==> src/rtl/foo_pkg.sv <==
`default_nettype none
// ============================================================================
// Module   : foo_pkg
// Purpose  : Shared types and constants for the foo instance server.
//            Holds the request opcode and response status encodings, the FSM
//            state encoding and the default operand/state width.
// Revision : 1.0  initial release
// ============================================================================
package foo_pkg;

  // Default operand/state/result width
  localparam int FOO_DATA_W = 64;

  // Request opcode (2 bits on the wire)
  typedef enum logic [1:0] {
    FOO_OP_CREATE = 2'd0,
    FOO_OP_EVAL   = 2'd1,
    FOO_OP_FINAL  = 2'd2,
    FOO_OP_RSVD   = 2'd3
  } foo_op_e;

  // Response status (2 bits on the wire)
  typedef enum logic [1:0] {
    FOO_ST_OK         = 2'd0,
    FOO_ST_NO_SLOT    = 2'd1,
    FOO_ST_BAD_HANDLE = 2'd2,
    FOO_ST_BAD_OP     = 2'd3
  } foo_status_e;

  // Server request-processing FSM
  typedef enum logic [1:0] {
    FOO_FSM_IDLE = 2'd0,
    FOO_FSM_EXEC = 2'd1,
    FOO_FSM_RESP = 2'd2
  } foo_fsm_e;

endpackage : foo_pkg
`default_nettype wire

==> src/rtl/foo_slot_alloc.sv <==
`default_nettype none
// ============================================================================
// Module   : foo_slot_alloc
// Purpose  : Combinational priority encoder returning the lowest-index free
//            slot in a live bitmap.
// Ports    : i_live      in  NUM_SLOTS  bit i set = slot i is live
//            o_free_idx  out HANDLE_W   lowest free slot (0 when none free)
//            o_any_free  out 1          at least one slot is free
// Revision : 1.0  initial release
// ============================================================================
module foo_slot_alloc #(
  parameter int NUM_SLOTS = 4,
  parameter int HANDLE_W  = 2
) (
  input  logic [NUM_SLOTS-1:0] i_live,
  output logic [HANDLE_W-1:0]  o_free_idx,
  output logic                 o_any_free
);

  // Scan from the top down so the lowest free index is the last one written.
  always_comb begin
    o_free_idx = '0;
    o_any_free = 1'b0;
    for (int i = NUM_SLOTS - 1; i >= 0; i--) begin
      if (!i_live[i]) begin
        o_free_idx = HANDLE_W'(i);
        o_any_free = 1'b1;
      end
    end
  end

endmodule : foo_slot_alloc
`default_nettype wire

==> src/rtl/foo_instance_server.sv <==
`default_nettype none
// ============================================================================
// Module   : foo_instance_server
// Purpose  : Responder for the foo black-box call interface. Serves CREATE,
//            EVAL and FINAL requests against per-instance accumulator slots.
//            One request in flight: IDLE (accept) -> EXEC -> RESP -> IDLE.
// Ports    : clk, rst                    clock / async active-high reset
//            req_valid/req_ready         request handshake
//            req_op, req_handle, req_a   request fields (sampled at accept)
//            rsp_valid/rsp_ready         response handshake
//            rsp_status, rsp_handle,
//            rsp_x                       response fields (stable in RESP)
//            live_count                  number of live handles
// Revision : 1.0  initial release
// ============================================================================
module foo_instance_server
  import foo_pkg::*;
#(
  parameter  int NUM_SLOTS = 4,
  parameter  int DATA_W    = FOO_DATA_W,
  localparam int HANDLE_W  = $clog2(NUM_SLOTS)
) (
  input  logic                clk,
  input  logic                rst,
  input  logic                req_valid,
  output logic                req_ready,
  input  logic [1:0]          req_op,
  input  logic [HANDLE_W-1:0] req_handle,
  input  logic [DATA_W-1:0]   req_a,
  output logic                rsp_valid,
  input  logic                rsp_ready,
  output logic [1:0]          rsp_status,
  output logic [HANDLE_W-1:0] rsp_handle,
  output logic [DATA_W-1:0]   rsp_x,
  output logic [HANDLE_W:0]   live_count
);

  localparam logic [HANDLE_W:0] c_cnt_one   = (HANDLE_W+1)'(1);
  localparam logic [HANDLE_W:0] c_num_slots = (HANDLE_W+1)'(NUM_SLOTS);

  // --------------------------------------------------------------------------
  // State
  // --------------------------------------------------------------------------
  foo_fsm_e              r_fsm;
  foo_fsm_e              w_fsm_next;

  foo_op_e               r_op;
  logic [HANDLE_W-1:0]   r_handle;
  logic [DATA_W-1:0]     r_a;

  logic [NUM_SLOTS-1:0]  r_live;
  logic [DATA_W-1:0]     r_state [NUM_SLOTS];
  logic [HANDLE_W:0]     r_live_count;

  foo_status_e           r_rsp_status;
  logic [HANDLE_W-1:0]   r_rsp_handle;
  logic [DATA_W-1:0]     r_rsp_x;

  logic                  w_accept;

  // --------------------------------------------------------------------------
  // Free-slot lookup
  // --------------------------------------------------------------------------
  logic [HANDLE_W-1:0]   w_free_idx;
  logic                  w_any_free;

  foo_slot_alloc #(
    .NUM_SLOTS (NUM_SLOTS),
    .HANDLE_W  (HANDLE_W)
  ) u_slot_alloc (
    .i_live     (r_live),
    .o_free_idx (w_free_idx),
    .o_any_free (w_any_free)
  );

  // --------------------------------------------------------------------------
  // FSM: state register
  // --------------------------------------------------------------------------
  always_ff @(posedge clk or posedge rst) begin
    if (rst) begin
      r_fsm <= FOO_FSM_IDLE;
    end else begin
      r_fsm <= w_fsm_next;
    end
  end

  // --------------------------------------------------------------------------
  // FSM: next state and handshake outputs
  // --------------------------------------------------------------------------
  always_comb begin
    w_fsm_next = r_fsm;
    // The state register already sits in IDLE during reset; gate with rst so
    // the requester never sees ready while the server is held in reset.
    req_ready  = 1'b0;
    rsp_valid  = 1'b0;
    unique case (r_fsm)
      FOO_FSM_IDLE: begin
        req_ready = ~rst;
        if (req_valid) begin
          w_fsm_next = FOO_FSM_EXEC;
        end
      end
      FOO_FSM_EXEC: begin
        w_fsm_next = FOO_FSM_RESP;
      end
      FOO_FSM_RESP: begin
        rsp_valid = 1'b1;
        if (rsp_ready) begin
          w_fsm_next = FOO_FSM_IDLE;
        end
      end
      default: begin
        w_fsm_next = FOO_FSM_IDLE;
      end
    endcase
  end

  assign w_accept = req_valid & req_ready;

  // --------------------------------------------------------------------------
  // Operation decode (evaluated against captured request; used in EXEC)
  // --------------------------------------------------------------------------
  logic                w_handle_ok;
  logic                w_hit;
  logic [DATA_W-1:0]   w_cur_state;
  foo_status_e         w_status;
  logic [HANDLE_W-1:0] w_rsp_handle;
  logic [DATA_W-1:0]   w_rsp_x;
  logic                w_wr_en;
  logic [HANDLE_W-1:0] w_wr_idx;
  logic [DATA_W-1:0]   w_wr_val;
  logic                w_set_live;
  logic                w_clr_live;

  // Only relevant when NUM_SLOTS is not a power of two.
  assign w_handle_ok = ({1'b0, r_handle} < c_num_slots);
  assign w_hit       = w_handle_ok && r_live[r_handle];
  assign w_cur_state = w_handle_ok ? r_state[r_handle] : '0;

  always_comb begin
    w_status     = FOO_ST_OK;
    w_rsp_handle = r_handle;
    w_rsp_x      = '0;
    w_wr_en      = 1'b0;
    w_wr_idx     = r_handle;
    w_wr_val     = '0;
    w_set_live   = 1'b0;
    w_clr_live   = 1'b0;
    unique case (r_op)
      FOO_OP_CREATE: begin
        if (w_any_free) begin
          w_rsp_handle = w_free_idx;
          w_wr_en      = 1'b1;
          w_wr_idx     = w_free_idx;
          w_set_live   = 1'b1;
        end else begin
          w_status     = FOO_ST_NO_SLOT;
          w_rsp_handle = '0;
        end
      end
      FOO_OP_EVAL: begin
        if (w_hit) begin
          // Carry out of the top bit is intentionally dropped.
          w_wr_val = w_cur_state + r_a;
          w_wr_en  = 1'b1;
          w_rsp_x  = w_wr_val;
        end else begin
          w_status = FOO_ST_BAD_HANDLE;
        end
      end
      FOO_OP_FINAL: begin
        if (w_hit) begin
          w_rsp_x    = w_cur_state;
          w_wr_en    = 1'b1;
          w_clr_live = 1'b1;
        end else begin
          w_status = FOO_ST_BAD_HANDLE;
        end
      end
      default: begin
        w_status = FOO_ST_BAD_OP;
      end
    endcase
  end

  // --------------------------------------------------------------------------
  // Datapath registers
  // --------------------------------------------------------------------------
  always_ff @(posedge clk or posedge rst) begin
    if (rst) begin
      r_op         <= FOO_OP_CREATE;
      r_handle     <= '0;
      r_a          <= '0;
      r_live       <= '0;
      r_live_count <= '0;
      r_rsp_status <= FOO_ST_OK;
      r_rsp_handle <= '0;
      r_rsp_x      <= '0;
      for (int i = 0; i < NUM_SLOTS; i++) begin
        r_state[i] <= '0;
      end
    end else begin
      if (w_accept) begin
        r_op     <= foo_op_e'(req_op);
        r_handle <= req_handle;
        r_a      <= req_a;
      end
      if (r_fsm == FOO_FSM_EXEC) begin
        r_rsp_status <= w_status;
        r_rsp_handle <= w_rsp_handle;
        r_rsp_x      <= w_rsp_x;
        if (w_wr_en) begin
          r_state[w_wr_idx] <= w_wr_val;
        end
        if (w_set_live) begin
          r_live[w_wr_idx] <= 1'b1;
          r_live_count     <= r_live_count + c_cnt_one;
        end else if (w_clr_live) begin
          r_live[w_wr_idx] <= 1'b0;
          r_live_count     <= r_live_count - c_cnt_one;
        end
      end
    end
  end

  assign rsp_status = r_rsp_status;
  assign rsp_handle = r_rsp_handle;
  assign rsp_x      = r_rsp_x;
  assign live_count = r_live_count;

endmodule : foo_instance_server
`default_nettype wire

==> config.mk <==
export PLATFORM = ihp-sg13g2
export DESIGN_NAME = foo_instance_server
export DESIGN_NICKNAME = d
export VERILOG_FILES = /design/src/rtl/foo_pkg.sv /design/src/rtl/foo_slot_alloc.sv /design/src/rtl/foo_instance_server.sv
export SDC_FILE = /design/constraint.sdc
export NUM_CORES = 1
export LEC_CHECK = 0
export BUFFER_PORTS_ARGS = -buffer_cell sg13g2_buf_4
export CORE_MARGIN = 35
export CORE_UTILIZATION = 55
export CTS_CLUSTER_DIAMETER = 80
export DETAILED_ROUTE_END_ITERATION = 10
export GPL_ROUTABILITY_DRIVEN = 0
export PLACE_DENSITY = 0.81
export SYNTH_ARGS = -nofsm -noshare
export SYNTH_HDL_FRONTEND = slang
export SYNTH_SLANG_ARGS = --single-unit
export TNS_END_PERCENT = 10
==> constraint.sdc <==
create_clock -name clk -period 12 [get_ports clk]
set_input_delay 3 -clock clk [delete_from_list [all_inputs] [get_ports clk]]
set_output_delay 3 -clock clk [all_outputs]
set_load 0.005 [all_outputs]
==> flow_summary.rst, run 1 <==
.. list-table::
   :header-rows: 1

   * - Metric
     - Value
   * - Final Hold Vio Count
     - 0
   * - Number of max-capacitance violations reported
     - 0
   * - Max stage delay cell, worst path
     - buf_4
   * - Fmax achieved
     - 160 MHz
   * - Remaining routing DRC violations
     - 0
   * - Area fraction of the dominant cell type after synthesis
     - 49.8%
   * - Total Die Area
     - ~110,000 sq um
   * - Maximum number of pins on one net before global-route repair
     - 9
   * - Effective utilization at floorplan
     - 55.7%
   * - Area growth from synthesis to layout
     - 10.7%
   * - Clock network fraction of design power
     - 18.8%
   * - Cells taking the most area after synthesis
     - dfrbpq_1 50%, o21ai_1 8.2%, nand2_1 7.1%, mux4_1 6.2%, buf_1 3.9%
   * - Crit end category
     - primary output
   * - Average via count per standard cell
     - 6.93
   * - Die Y
     - 338 microns
   * - End-of-flow core utilization
     - about three fifths
   * - Length of routed Metal3 wiring
     - about 33,000 microns
   * - Final setup viols
     - 0
   * - Remaining antenna violation count after routing
     - 0
   * - Placeable Area
     - 70,700 sq um
   * - Post-Route Setup TNS
     - 0 ns
   * - Clock sink count
     - 401
   * - Unrepaired setup endpoints after global routing
     - no
   * - Part of the power in registers
     - 47.8%
   * - Endpoint arrival time on the critical path
     - 3.26 ns
   * - Clock Latency Late Sink
     - approximately 0.34 ns
   * - Number of buffers added by the clock tree synthesis step
     - 60
   * - Peak supply drop
     - 2.66 mV
   * - First-pass GRT wire length
     - 119,000 microns
   * - First-pass iteration count of the detailed router
     - 5
   * - Yosys warning total
     - 1
   * - Slew HR
     - roughly three quarters
   * - Share of cells above drive strength 1
     - a little under a tenth
   * - Count of different cell masters after synthesis
     - 37
   * - Number of I/O port buffers
     - 144
   * - HPWL after detailed placement
     - 59,200 microns
   * - Worst slew pin tran
     - ~0.66 ns
   * - Status
     - finished, final reports clean
   * - Area of the mapped netlist
     - 39,400 sq um
   * - Routed length per placed instance
     - 31.6 microns
   * - Switching fraction of total power
     - 29.1%
   * - Count of boundary I/O pins
     - between 100 and 150
   * - N_taps
     - 0
   * - Width of the chip
     - 338 microns
   * - Stage delay of the slowest cell on the critical path
     - 0.12 ns
   * - Global route overflow
     - 0
   * - Count of buffering cells on the critical path with inverters included
     - 2
   * - Wire length the detailed router placed on Metal2
     - between 40,000 and 50,000 microns
   * - Deepest level of the CTS H-tree
     - 3
   * - Library cell appearing most often on the critical path
     - buf_4
   * - Number of diodes
     - 0
   * - Portion of the post-synthesis area used by sequential elements
     - 49.8%
   * - Critical path class
     - in2out
   * - Clock-pin transition on the worst setup and hold timing paths
     - 0.03 ns
   * - Initial DRC count
     - roughly 950
   * - Synth Net Count
     - ~2.4k
   * - Worst EP required
     - 9.00 ns
   * - Kind of start point of the critical path
     - input port
   * - Reported net switching power
     - 0.00174 W
   * - Via count
     - about 17k
   * - Cell internal pwr
     - around 0.0043 W
   * - Vias in the first global route
     - 17.1k
   * - HP Class
     - reg2reg
   * - Final clock period utilization by the worst path
     - 52.2%
   * - Yosys reg bits
     - between 400 and 500
   * - Number of cell rows
     - 70
   * - Portion of total power attributed to combinational logic
     - between 30% and 40%
   * - Clock tree root buffer cell
     - buf_8
   * - Clock tree from TritonCTS
     - built
   * - Setup fix buffers added after clock tree synthesis
     - 0
   * - Cell count after synthesis
     - 2,282
   * - Worst-case clock buffer depth
     - 3
   * - Number of hold buffers added after CTS
     - 0
   * - Leakage
     - approximately 2000 nW
   * - Library cell with the largest summed area after synthesis
     - dfrbpq_1
   * - Cell family with most CP delay
     - buffers and inverters
   * - Metal4 Routed Length
     - 2570 microns
   * - Number of gates given a new drive strength after cts
     - 0
   * - Pins Over Slew Limit
     - 0
   * - Max-fanout violation count
     - 0
   * - Routed wire length
     - 77,600 microns
   * - Minimum clock period
     - 6.26 ns
   * - Cell total after placement
     - 2,389
   * - Cell Pwr Density
     - 137 nW/um^2
   * - CP max FO
     - 2
   * - Critical Path, Cell by Cell
     - buf_4, nor3_1, buf_4
   * - Total global routing track utilization
     - 8.64%
   * - Number of nets in the layout
     - 2,523
   * - Per-instance average area after synthesis
     - 17.3 sq um
   * - Final standard cell count with taps included and fillers excluded
     - 2,458
   * - Number of antenna violations at the first check in global routing
     - 0
   * - Clock skew
     - 0.00979 ns
-- metal layers --
layer | global-route usage [%] | up-vias | share of wire, %
Metal3 | 13.1 | 470 | 42
Metal4 | 0.0705 | 2 | 3.3
Metal2 | 22.3 | 8090 | 54
Metal5 | 0 | - | 0.0013
Metal1 | - | 8484 | -
-- power groups by stage --
| stage | sequential (W) | clock, W | combinational [W] |
|---|---|---|---|
| 6_report | 0.00287 | 0.00113 | 0.00201 |
| 2_1_floorplan | 0.00275 | 0 | 0.00162 |
| 5_1_grt | 0.00291 | 0.00118 | 0.00218 |
| 3_5_place_dp | 0.00288 | 0 | 0.00197 |
| 3_3_place_gp | 0.00286 | 0 | 0.00190 |
| 4_1_cts | 0.00287 | 0.00113 | 0.00199 |
-- synth_stat cells (all sizes together) --
master	n
a22oi	37
dfrbpq	401
buf	263
a21oi	128
mux2	81
xnor2	99
o21ai	357
or2	28
mux4	64
nor2	86
and2	22
or3	5
xor2	29
or4	4
nand2b	25
nor4	6
a21o	49
and3	8
nor3	27
nand2	392
nand3	24
nand4	5
nand3b	3
inv	85
nor2b	13
a221oi	39
and4	2
-- worst paths after layout --
kind,startpoint,to,slack [ns],cells past startpoint
max in group asynchronous,rst,rsp_x[36]$_DFFE_PP0P_,7.21,10
setup reg to reg,r_handle[1]$_DFFE_PP0P_,r_state[253]$_DFFE_PP0P_,7.39,20
min in group asynchronous,rst,r_fsm[0]$_DFFE_PP0P_,2.99,2
setup / recovery,rst,req_ready,5.74,3
hold reg to reg,r_state[81]$_DFFE_PP0P_,r_state[81]$_DFFE_PP0P_,0.28,2
hold / removal,r_state[81]$_DFFE_PP0P_,r_state[81]$_DFFE_PP0P_,0.28,2
-- worst reg2reg max path: cells and delay by family (launching register included) --
family                 cells  stage delay (ns)
AO/OA/AOI/OAI              7             1.40
XOR/XNOR                   2             0.34
buffers and inverters      5             1.33
flip-flops                 1             0.23
multiplexers               1             0.26
AND/OR/NAND/NOR            5             0.92
-- sequential cells by signal, indices dropped and copies added, names as in the netlist, 3 cells and up --
register and count:
r_state 256, r_a 64, rsp_x 64, r_live 4, live_count 3
-- logic make-up (layout without fill, tap and decap cells) --
group / count (synthesis) / count (layout) / share of synthesized area, %
and+or+nand+nor: 650 / 650 / 13.2
AOI/OAI and AO/OA: 610 / 610 / 15.3
DFF: 401 / 401 / 49.8
buffers and inverters: 348 / 524 / 7.05
muxes: 145 / 145 / 9.91
xor gates and xnor gates: 128 / 128 / 4.71
-- per-stage QoR --
step | power (W) | hold WS, ns | cell area [sq um] | setup slack [ns]
2_1_floorplan | 0.00437 | 0.262 | 39400 | 1.99
3_3_place_gp | 0.00476 | 0.270 | 40800 | 5.70
3_5_place_dp | 0.00485 | 0.275 | 40800 | 5.73
4_1_cts | 0.00599 | 0.283 | 43600 | 5.73
5_1_grt | 0.00627 | 0.289 | 43600 | 5.70
6_report | 0.00600 | 0.280 | 43600 | 5.74
-- layout make-up --
type	count	area, sq um
fill	3386	27100
multi-input combinational	1533	17000
sequential	401	19600
timing repair buffer	370	3730
clock inverter	3	18.1
clock buffer	66	2780
inverter	85	463
-- layout by cell type (no fill, tap or decap), types with 56 or more instances in the layout --
cell type,Yosys,final
mux2_1,81,81
nand2_1,387,387
a21oi_1,123,123
mux4_1,64,64
inv_1,85,87
buf_16,4,56
dfrbpq_1,401,401
nor2_1,83,83
o21ai_1,357,357
xnor2_1,99,99
buf_4,8,144
buf_1,214,226
Note: power is estimated with default switching activity, not from simulation.
==> inputs of run 2 (changes only) <==
Settings changed: ABC_AREA set to 1.
Clock period 12 ns to 6.2 ns, I/O delays scaled along.
==> run 2 against run 1 <==
Power increased by 110%. Die area increased by 0.81%. Routed wire length increased by 5.4%. Area after synthesis increased by 1.0%. Worst setup slack got worse by 4.0 ns. Register-to-register slack got worse by 5.7 ns.
==> flow_summary.rst, run 2 <==
.. list-table::
   :header-rows: 1

   * - Metric
     - Value
   * - Max stage delay cell, worst path
     - nand3_1
   * - Area of the mapped netlist
     - about 40,000 sq um
   * - Yosys reg bits
     - 401
   * - Total global routing track utilization
     - 8.98%
   * - Number of buffers added by the clock tree synthesis step
     - 60
   * - Library cell with the largest summed area after synthesis
     - dfrbpq_1
   * - Peak supply drop
     - roughly 6.1 mV
   * - Area fraction of the dominant cell type after synthesis
     - between 40 and 50%
   * - Count of different cell masters after synthesis
     - 34
   * - Average via count per standard cell
     - 6.36
   * - Fin area
     - 44,400 sq um
   * - Final clock period utilization by the worst path
     - between 70% and 80%
   * - Worst-case clock buffer depth
     - 3
   * - Number of I/O port buffers
     - 144
   * - Number of nets in the layout
     - roughly 3.2k
   * - Routed wire length
     - slightly above 80,000 microns
   * - Post-Route Setup TNS
     - 0 ns
   * - Crit end category
     - flip-flop
   * - Status
     - finished, final reports clean
   * - Fmax achieved
     - 223 MHz
   * - Primary flip-flop cell chosen by synthesis mapping
     - dfrbpq_1
   * - Stage delay of the slowest cell on the critical path
     - 0.27 ns
   * - Final Hold Vio Count
     - 0
   * - Minimum clock period
     - 4.49 ns
   * - Clock Latency Late Sink
     - 0.35 ns
   * - Number of gates given a new drive strength after cts
     - 0
   * - CP max FO
     - 8
   * - Most frequent cells after synthesis
     - 596 x nor2_1, 539 x a21oi_1, 401 x dfrbpq_1
   * - Final setup viols
     - 0
   * - Clock tree root buffer cell
     - buf_8
   * - Number of diodes
     - 0
   * - Endpoint arrival time on the critical path
     - 4.71 ns
   * - Area growth from synthesis to layout
     - 11.5%
   * - HP Class
     - reg2reg
   * - Reg with most FFs
     - r_state
   * - Clock network fraction of design power
     - 17.4%
   * - Library cell appearing most often on the critical path
     - buf_1
   * - Number of inserted filler cells in the final layout
     - 3,608
   * - Critical path class
     - reg2reg
   * - Most common cell after layout, fill and taps aside
     - nor2_1
   * - Switching fraction of total power
     - between 30% and 40%
   * - Number of hold buffers added after CTS
     - 0
   * - Via count
     - 19.8k
   * - Cell Pwr Density
     - roughly 280 nW/um^2
   * - Count of boundary I/O pins
     - 145
   * - Final worst hold slack
     - 0.276 ns
   * - Cells taking the most area after synthesis
     - dfrbpq_1 49%, a21oi_1 12%, nor2_1 11%, inv_1 5.2%, o21ai_1 4.3%
   * - Clock sink count
     - about 400
   * - Worst EP required
     - 6.42 ns
   * - Leakage
     - about 2000 nW
   * - Global route overflow
     - 0
   * - Vias in the first global route
     - 19.4k
   * - N_taps
     - 0
   * - Kind of start point of the critical path
     - flip-flop
   * - Worst slew pin tran
     - 0.393 ns
   * - Clock tree from TritonCTS
     - built
   * - Number of cell rows
     - 70
   * - Deepest level of the CTS H-tree
     - 3
   * - Worst setup timing slack at the placement stage
     - 1.85 ns
   * - Unrepaired setup endpoints after global routing
     - no
   * - Yosys warning total
     - 1
   * - Minimum setup slack in the final design
     - about 1.7 ns
   * - Clock skew
     - 0.0115 ns
   * - HPWL after detailed placement
     - 64,200 microns
   * - Cell count after synthesis
     - 2,838
   * - Portion of the post-synthesis area used by sequential elements
     - about half
   * - Setup fix buffers added after clock tree synthesis
     - 0
   * - Slew HR
     - ~84%
   * - Placeable Area
     - ~71,000 sq um
   * - Total Die Area
     - ~110,000 sq um
   * - Number of max-capacitance violations reported
     - 0
   * - DP Area
     - 41,600 sq um
   * - Part of the power in registers
     - between 40% and 50%
   * - Cell internal pwr
     - 0.00828 W
   * - First-pass iteration count of the detailed router
     - 5
   * - Top library cells by usage in the layout, fill and taps aside
     - 596 x nor2_1, 539 x a21oi_1, 401 x dfrbpq_1
   * - Number of antenna violations at the first check in global routing
     - 0
   * - Remaining antenna violation count after routing
     - 0
   * - Width of the chip
     - 339 microns
   * - Max-fanout violation count
     - 0
   * - Pins Over Slew Limit
     - 0
   * - Top-count cell post-synth
     - nor2_1
   * - Total area of multi-input combinational cells
     - around 16,000 sq um
   * - Clock-pin transition on the worst setup and hold timing paths
     - about 0.030 ns
   * - Per-instance average area after synthesis
     - 14.0 sq um
   * - Routed length per placed instance
     - 26.3 microns
   * - Synth Net Count
     - 2,910
   * - Die Y
     - around 340 microns
   * - Combined flip-flop and latch cell area
     - around 20,000 sq um
   * - Effective utilization at floorplan
     - 56.0%
   * - Share of cells above drive strength 1
     - 9.30%
   * - Maximum number of pins on one net before global-route repair
     - 9
   * - Remaining routing DRC violations
     - 0
   * - Reported net switching power
     - 0.00434 W
   * - Portion of total power attributed to combinational logic
     - 38.9%
   * - Max reg flops
     - approximately 260
   * - Initial DRC count
     - 1,132
   * - First-pass GRT wire length
     - roughly 130,000 microns
-- run 2: cell count changes after synthesis, moves of 64 or more --
cell / delta
inv_1: +299
a21oi_1: +416
nand2_1: -173
mux2_1: -73
nor2_1: +513
o21ai_1: -167
mux4_1: -64
xnor2_1: -84
buf_1: -98
-- run 2: logic make-up (layout without fill, tap and decap cells) --
group	count (synthesis)	after routing	share of synthesized area, %
buffers and inverters	590	858	10.8
and+or+nand+nor	1003	1003	19.6
xor gates and xnor gates	17	17	0.620
AOI/OAI and AO/OA	819	819	19.3
muxes	8	8	0.365
DFF	401	401	49.3
-- run 2: final cells by class --
type | count | share of cell area, %
sequential | 401 | 44.2
multi-input combinational | 1847 | 35.7
clock inverter | 1 | 0.0123
timing repair buffer | 404 | 8.95
clock buffer | 66 | 6.30
inverter | 387 | 4.81
-- run 2: power groups by stage --
stage	clock, W	combinational (W)	sequential (W)
after floorplan	0	0.00364	0.00544
after global placement	0	0.00460	0.00551
after detailed placement	0	0.00479	0.00554
after CTS	0.00220	0.00485	0.00552
after global routing	0.00229	0.00549	0.00559
final	0.00220	0.00491	0.00552
-- run 2: stage by stage --
stage          instances  power, W  util (%)
2_1_floorplan       2838   0.00907         -
3_3_place_gp        3039    0.0101      58.5
3_5_place_dp        3039    0.0103      58.5
4_1_cts             3106    0.0126      62.5
5_1_grt             3106    0.0134      62.5
6_report            3106    0.0126      62.5
-- run 2: critical path, delay by kind of cell (launching register included) --
| family | cells | cell delay [ns] |
|---|---|---|
| compound gates | 4 | 0.50 |
| flops | 1 | 0.23 |
| simple gates | 17 | 1.56 |
| buf+inv | 13 | 2.04 |
-- run 2: final timing paths --
check | from | to | slack (ns) | depth (start not counted)
worst max-delay path | r_handle[0]$_DFFE_PP0P_ | r_state[188]$_DFFE_PP0P_ | 1.71 | 34
worst min-delay path | r_fsm[0]$_DFFE_PP0P_ | r_fsm[0]$_DFFE_PP0P_ | 0.28 | 1
worst max register to register | r_handle[0]$_DFFE_PP0P_ | r_state[188]$_DFFE_PP0P_ | 1.71 | 34
worst min register to register | r_fsm[0]$_DFFE_PP0P_ | r_fsm[0]$_DFFE_PP0P_ | 0.28 | 1
max in group asynchronous | rst | r_state[118]$_DFFE_PP0P_ | 3.22 | 8
min in group asynchronous | rst | r_fsm[0]$_DFFE_PP0P_ | 1.49 | 2
-- run 2: metal layers --
| metal | routed length [microns] | vias up | GRT usage (%) |
|---|---|---|---|
| Metal2 | 41600 | 9210 | 21.9 |
| Metal3 | 36500 | 633 | 14.6 |
| Metal5 | 0 | - | 0 |
| Metal4 | 3650 | 0 | 0.122 |
| Metal1 | - | 9917 | - |
==> inputs of run 3 (changes only) <==
Settings changed: PLACE_DENSITY 0.81 to 0.84.
Clock period 6.2 ns to 4.1 ns, I/O delays scaled along.
==> run 3 against run 2 <==
Global-route usage rose by 0.17 points. Die area did not move. Sequential share of layout area fell by 0.23 points. Clock skew rose by 0.0020 ns. Critical endpoint is now r_state[125]$_DFFE_PP0P_. Maximum frequency rose by 18%. Flip-flop and latch count did not move. Cell area rose by 0.54%. Highest routed layer is now Metal5. Core utilization rose by 0.34 points. Sequential power rose by 52%. Register-to-register slack got worse by 1.4 ns. Largest cell class unchanged. Clock power rose by 55%.
==> flow_summary.rst, run 3 (synthesized netlist as in run 2, its figures left out) <==
.. list-table::
   :header-rows: 1

   * - Metric
     - Value
   * - Status
     - finished, final reports clean
   * - Fmax achieved
     - 264 MHz
   * - Stage delay of the slowest cell on the critical path
     - between 0.2 and 0.25 ns
   * - Total Die Area
     - between 100,000 and 150,000 sq um
   * - Leakage
     - about 2000 nW
   * - Clock Latency Late Sink
     - 0.35 ns
   * - Number of diodes
     - 0
   * - Worst slew pin tran
     - 0.479 ns
   * - Die Y
     - 339 microns
   * - Combined flip-flop and latch cell area
     - 19,600 sq um
   * - Top library cells by usage in the layout, fill and taps aside
     - 596 x nor2_1, 539 x a21oi_1, 399 x dfrbpq_1
   * - Number of hold buffers added after CTS
     - 0
   * - Initial DRC count
     - about 1.4k
   * - Clock sink count
     - 401
   * - Routed wire length
     - 83,300 microns
   * - Number of max-capacitance violations reported
     - 0
   * - Number of inserted filler cells in the final layout
     - 3,540
   * - Minimum clock period
     - 3.79 ns
   * - Final standard cell count with taps included and fillers excluded
     - 3,120
   * - N_taps
     - 0
   * - Library cell appearing most often on the critical path
     - nand2_2
   * - Kind of start point of the critical path
     - flip-flop
   * - Remaining antenna violation count after routing
     - 0
   * - Reg with most FFs
     - r_state
   * - Global route overflow
     - 0
   * - Slew HR
     - 80.9%
   * - Clock tree root buffer cell
     - buf_8
   * - Fin area
     - about 45,000 sq um
   * - Width of the chip
     - 339 microns
   * - DP Area
     - 41,700 sq um
   * - Vias in the first global route
     - 19.4k
   * - Number of antenna violations at the first check in global routing
     - 0
   * - Via count
     - ~20k
   * - Cell Pwr Density
     - 431 nW/um^2
   * - Deepest level of the CTS H-tree
     - 3
   * - Most common cell after layout, fill and taps aside
     - nor2_1
   * - Max-fanout violation count
     - 0
   * - Max stage delay cell, worst path
     - dfrbpq_2
   * - Average via count per standard cell
     - 6.46
   * - Number of buffers added by the clock tree synthesis step
     - between 60 and 70
   * - Endpoint arrival time on the critical path
     - 4.00 ns
   * - Worst EP required
     - roughly 4.3 ns
   * - Peak supply drop
     - 9.07 mV
   * - Share of cells above drive strength 1
     - 10.2%
   * - Number of nets in the layout
     - 3,184
   * - Total global routing track utilization
     - a little under a tenth
   * - HPWL after detailed placement
     - ~65,000 microns
   * - Count of boundary I/O pins
     - 145
   * - Critical path class
     - reg2reg
   * - Placeable Area
     - 71,100 sq um
   * - Effective utilization at floorplan
     - 56.0%
   * - Area growth from synthesis to layout
     - 12.2%
   * - HP Class
     - reg2reg
   * - Clock-pin transition on the worst setup and hold timing paths
     - roughly 0.03 ns
   * - Tot Pwr
     - 0.0193 W
   * - Routed length per placed instance
     - roughly 27 microns
   * - Pins Over Slew Limit
     - 0
   * - Cell total after placement
     - 3,043
   * - Max reg flops
     - 256
   * - Final Hold Vio Count
     - 0
   * - First-pass iteration count of the detailed router
     - 5
   * - Maximum number of pins on one net before global-route repair
     - 9
   * - Final setup viols
     - 0
   * - Crit end category
     - flip-flop
   * - Clock skew
     - 0.0135 ns
   * - Clock tree from TritonCTS
     - built
   * - End-of-flow core utilization
     - 62.8%
   * - Total area of multi-input combinational cells
     - 15,900 sq um
   * - Remaining routing DRC violations
     - 0
   * - First-pass GRT wire length
     - 130,000 microns
   * - Worst-case clock buffer depth
     - 3
   * - Number of I/O port buffers
     - around 140
   * - Number of cell rows
     - 70
   * - CP max FO
     - 8
   * - Final clock period utilization by the worst path
     - 92.5%
==> run 3: cell count changes in the layout (fill, tap and decap cells not counted), sizes merged <==
cell / delta
buf: +11
inv: +3
==> run 3: area by class of cell <==
type                    count  share of cell area [%]
inverters                 387                    4.79
multi-input cells        1847                    35.5
clock inverters             4                  0.0691
clock buffers              68                    6.42
repair buffers            413                    9.21
flip-flops and latches    401                    44.0
==> run 3: final timing paths <==
check | startpoint | endpoint | slack (ns) | depth (start not counted)
min in group asynchronous | rst | r_a[2]$_DFFE_PP0P_ | 0.92 | 2
max in group asynchronous | rst | r_state[173]$_DFFE_PP0P_ | 2.18 | 6
max reg2reg | r_handle[0]$_DFFE_PP0P_ | r_state[125]$_DFFE_PP0P_ | 0.31 | 45
min reg2reg | r_fsm[0]$_DFFE_PP0P_ | r_fsm[0]$_DFFE_PP0P_ | 0.28 | 1
max | r_handle[0]$_DFFE_PP0P_ | r_state[125]$_DFFE_PP0P_ | 0.31 | 45
min | r_fsm[0]$_DFFE_PP0P_ | r_fsm[0]$_DFFE_PP0P_ | 0.28 | 1
==> run 3: through the flow <==
| step | setup slack, ns | hold slack [ns] | TNS, ns |
|---|---|---|---|
| floorplan | 1.14 | 0.247 | 0 |
| global placement | 0.400 | 0.257 | 0 |
| detailed placement | 0.153 | 0.262 | 0 |
| CTS | 0.0812 | 0.272 | 0 |
| global route | -0.0218 | 0.285 | -0.0324 |
| finish | 0.309 | 0.277 | 0 |
==> run 3: critical path, delay by kind of cell, from the launching register on <==
family	cells	cell delay [ns]
buf+inv	2	0.25
flops	1	0.24
compound gates	2	0.21
simple gates	41	2.95
==> run 3: timing repair <==
action                     in CTS  in global routing
gates resized for setup         0                 10
setup endpoints to repair       0                 65
setup buffers                   0                  5
==> run 3: layer usage <==
metal	routed length [microns]	share of wire (%)	global-route usage, %
Metal4	4610	5.5	0.281
Metal2	43000	52	23.2
Metal5	11	0.013	0
Metal3	35600	43	14.0
==> run 3: power by group <==
| group | switching (W) | total [W] | internal [W] |
|---|---|---|---|
| logic | 0.00483 | 0.00749 | 0.00266 |
| registers | 0.000637 | 0.00837 | 0.00773 |
| clock network | 0.00117 | 0.00340 | 0.00222 |
| total | 0.00664 | 0.0193 | 0.0126 |
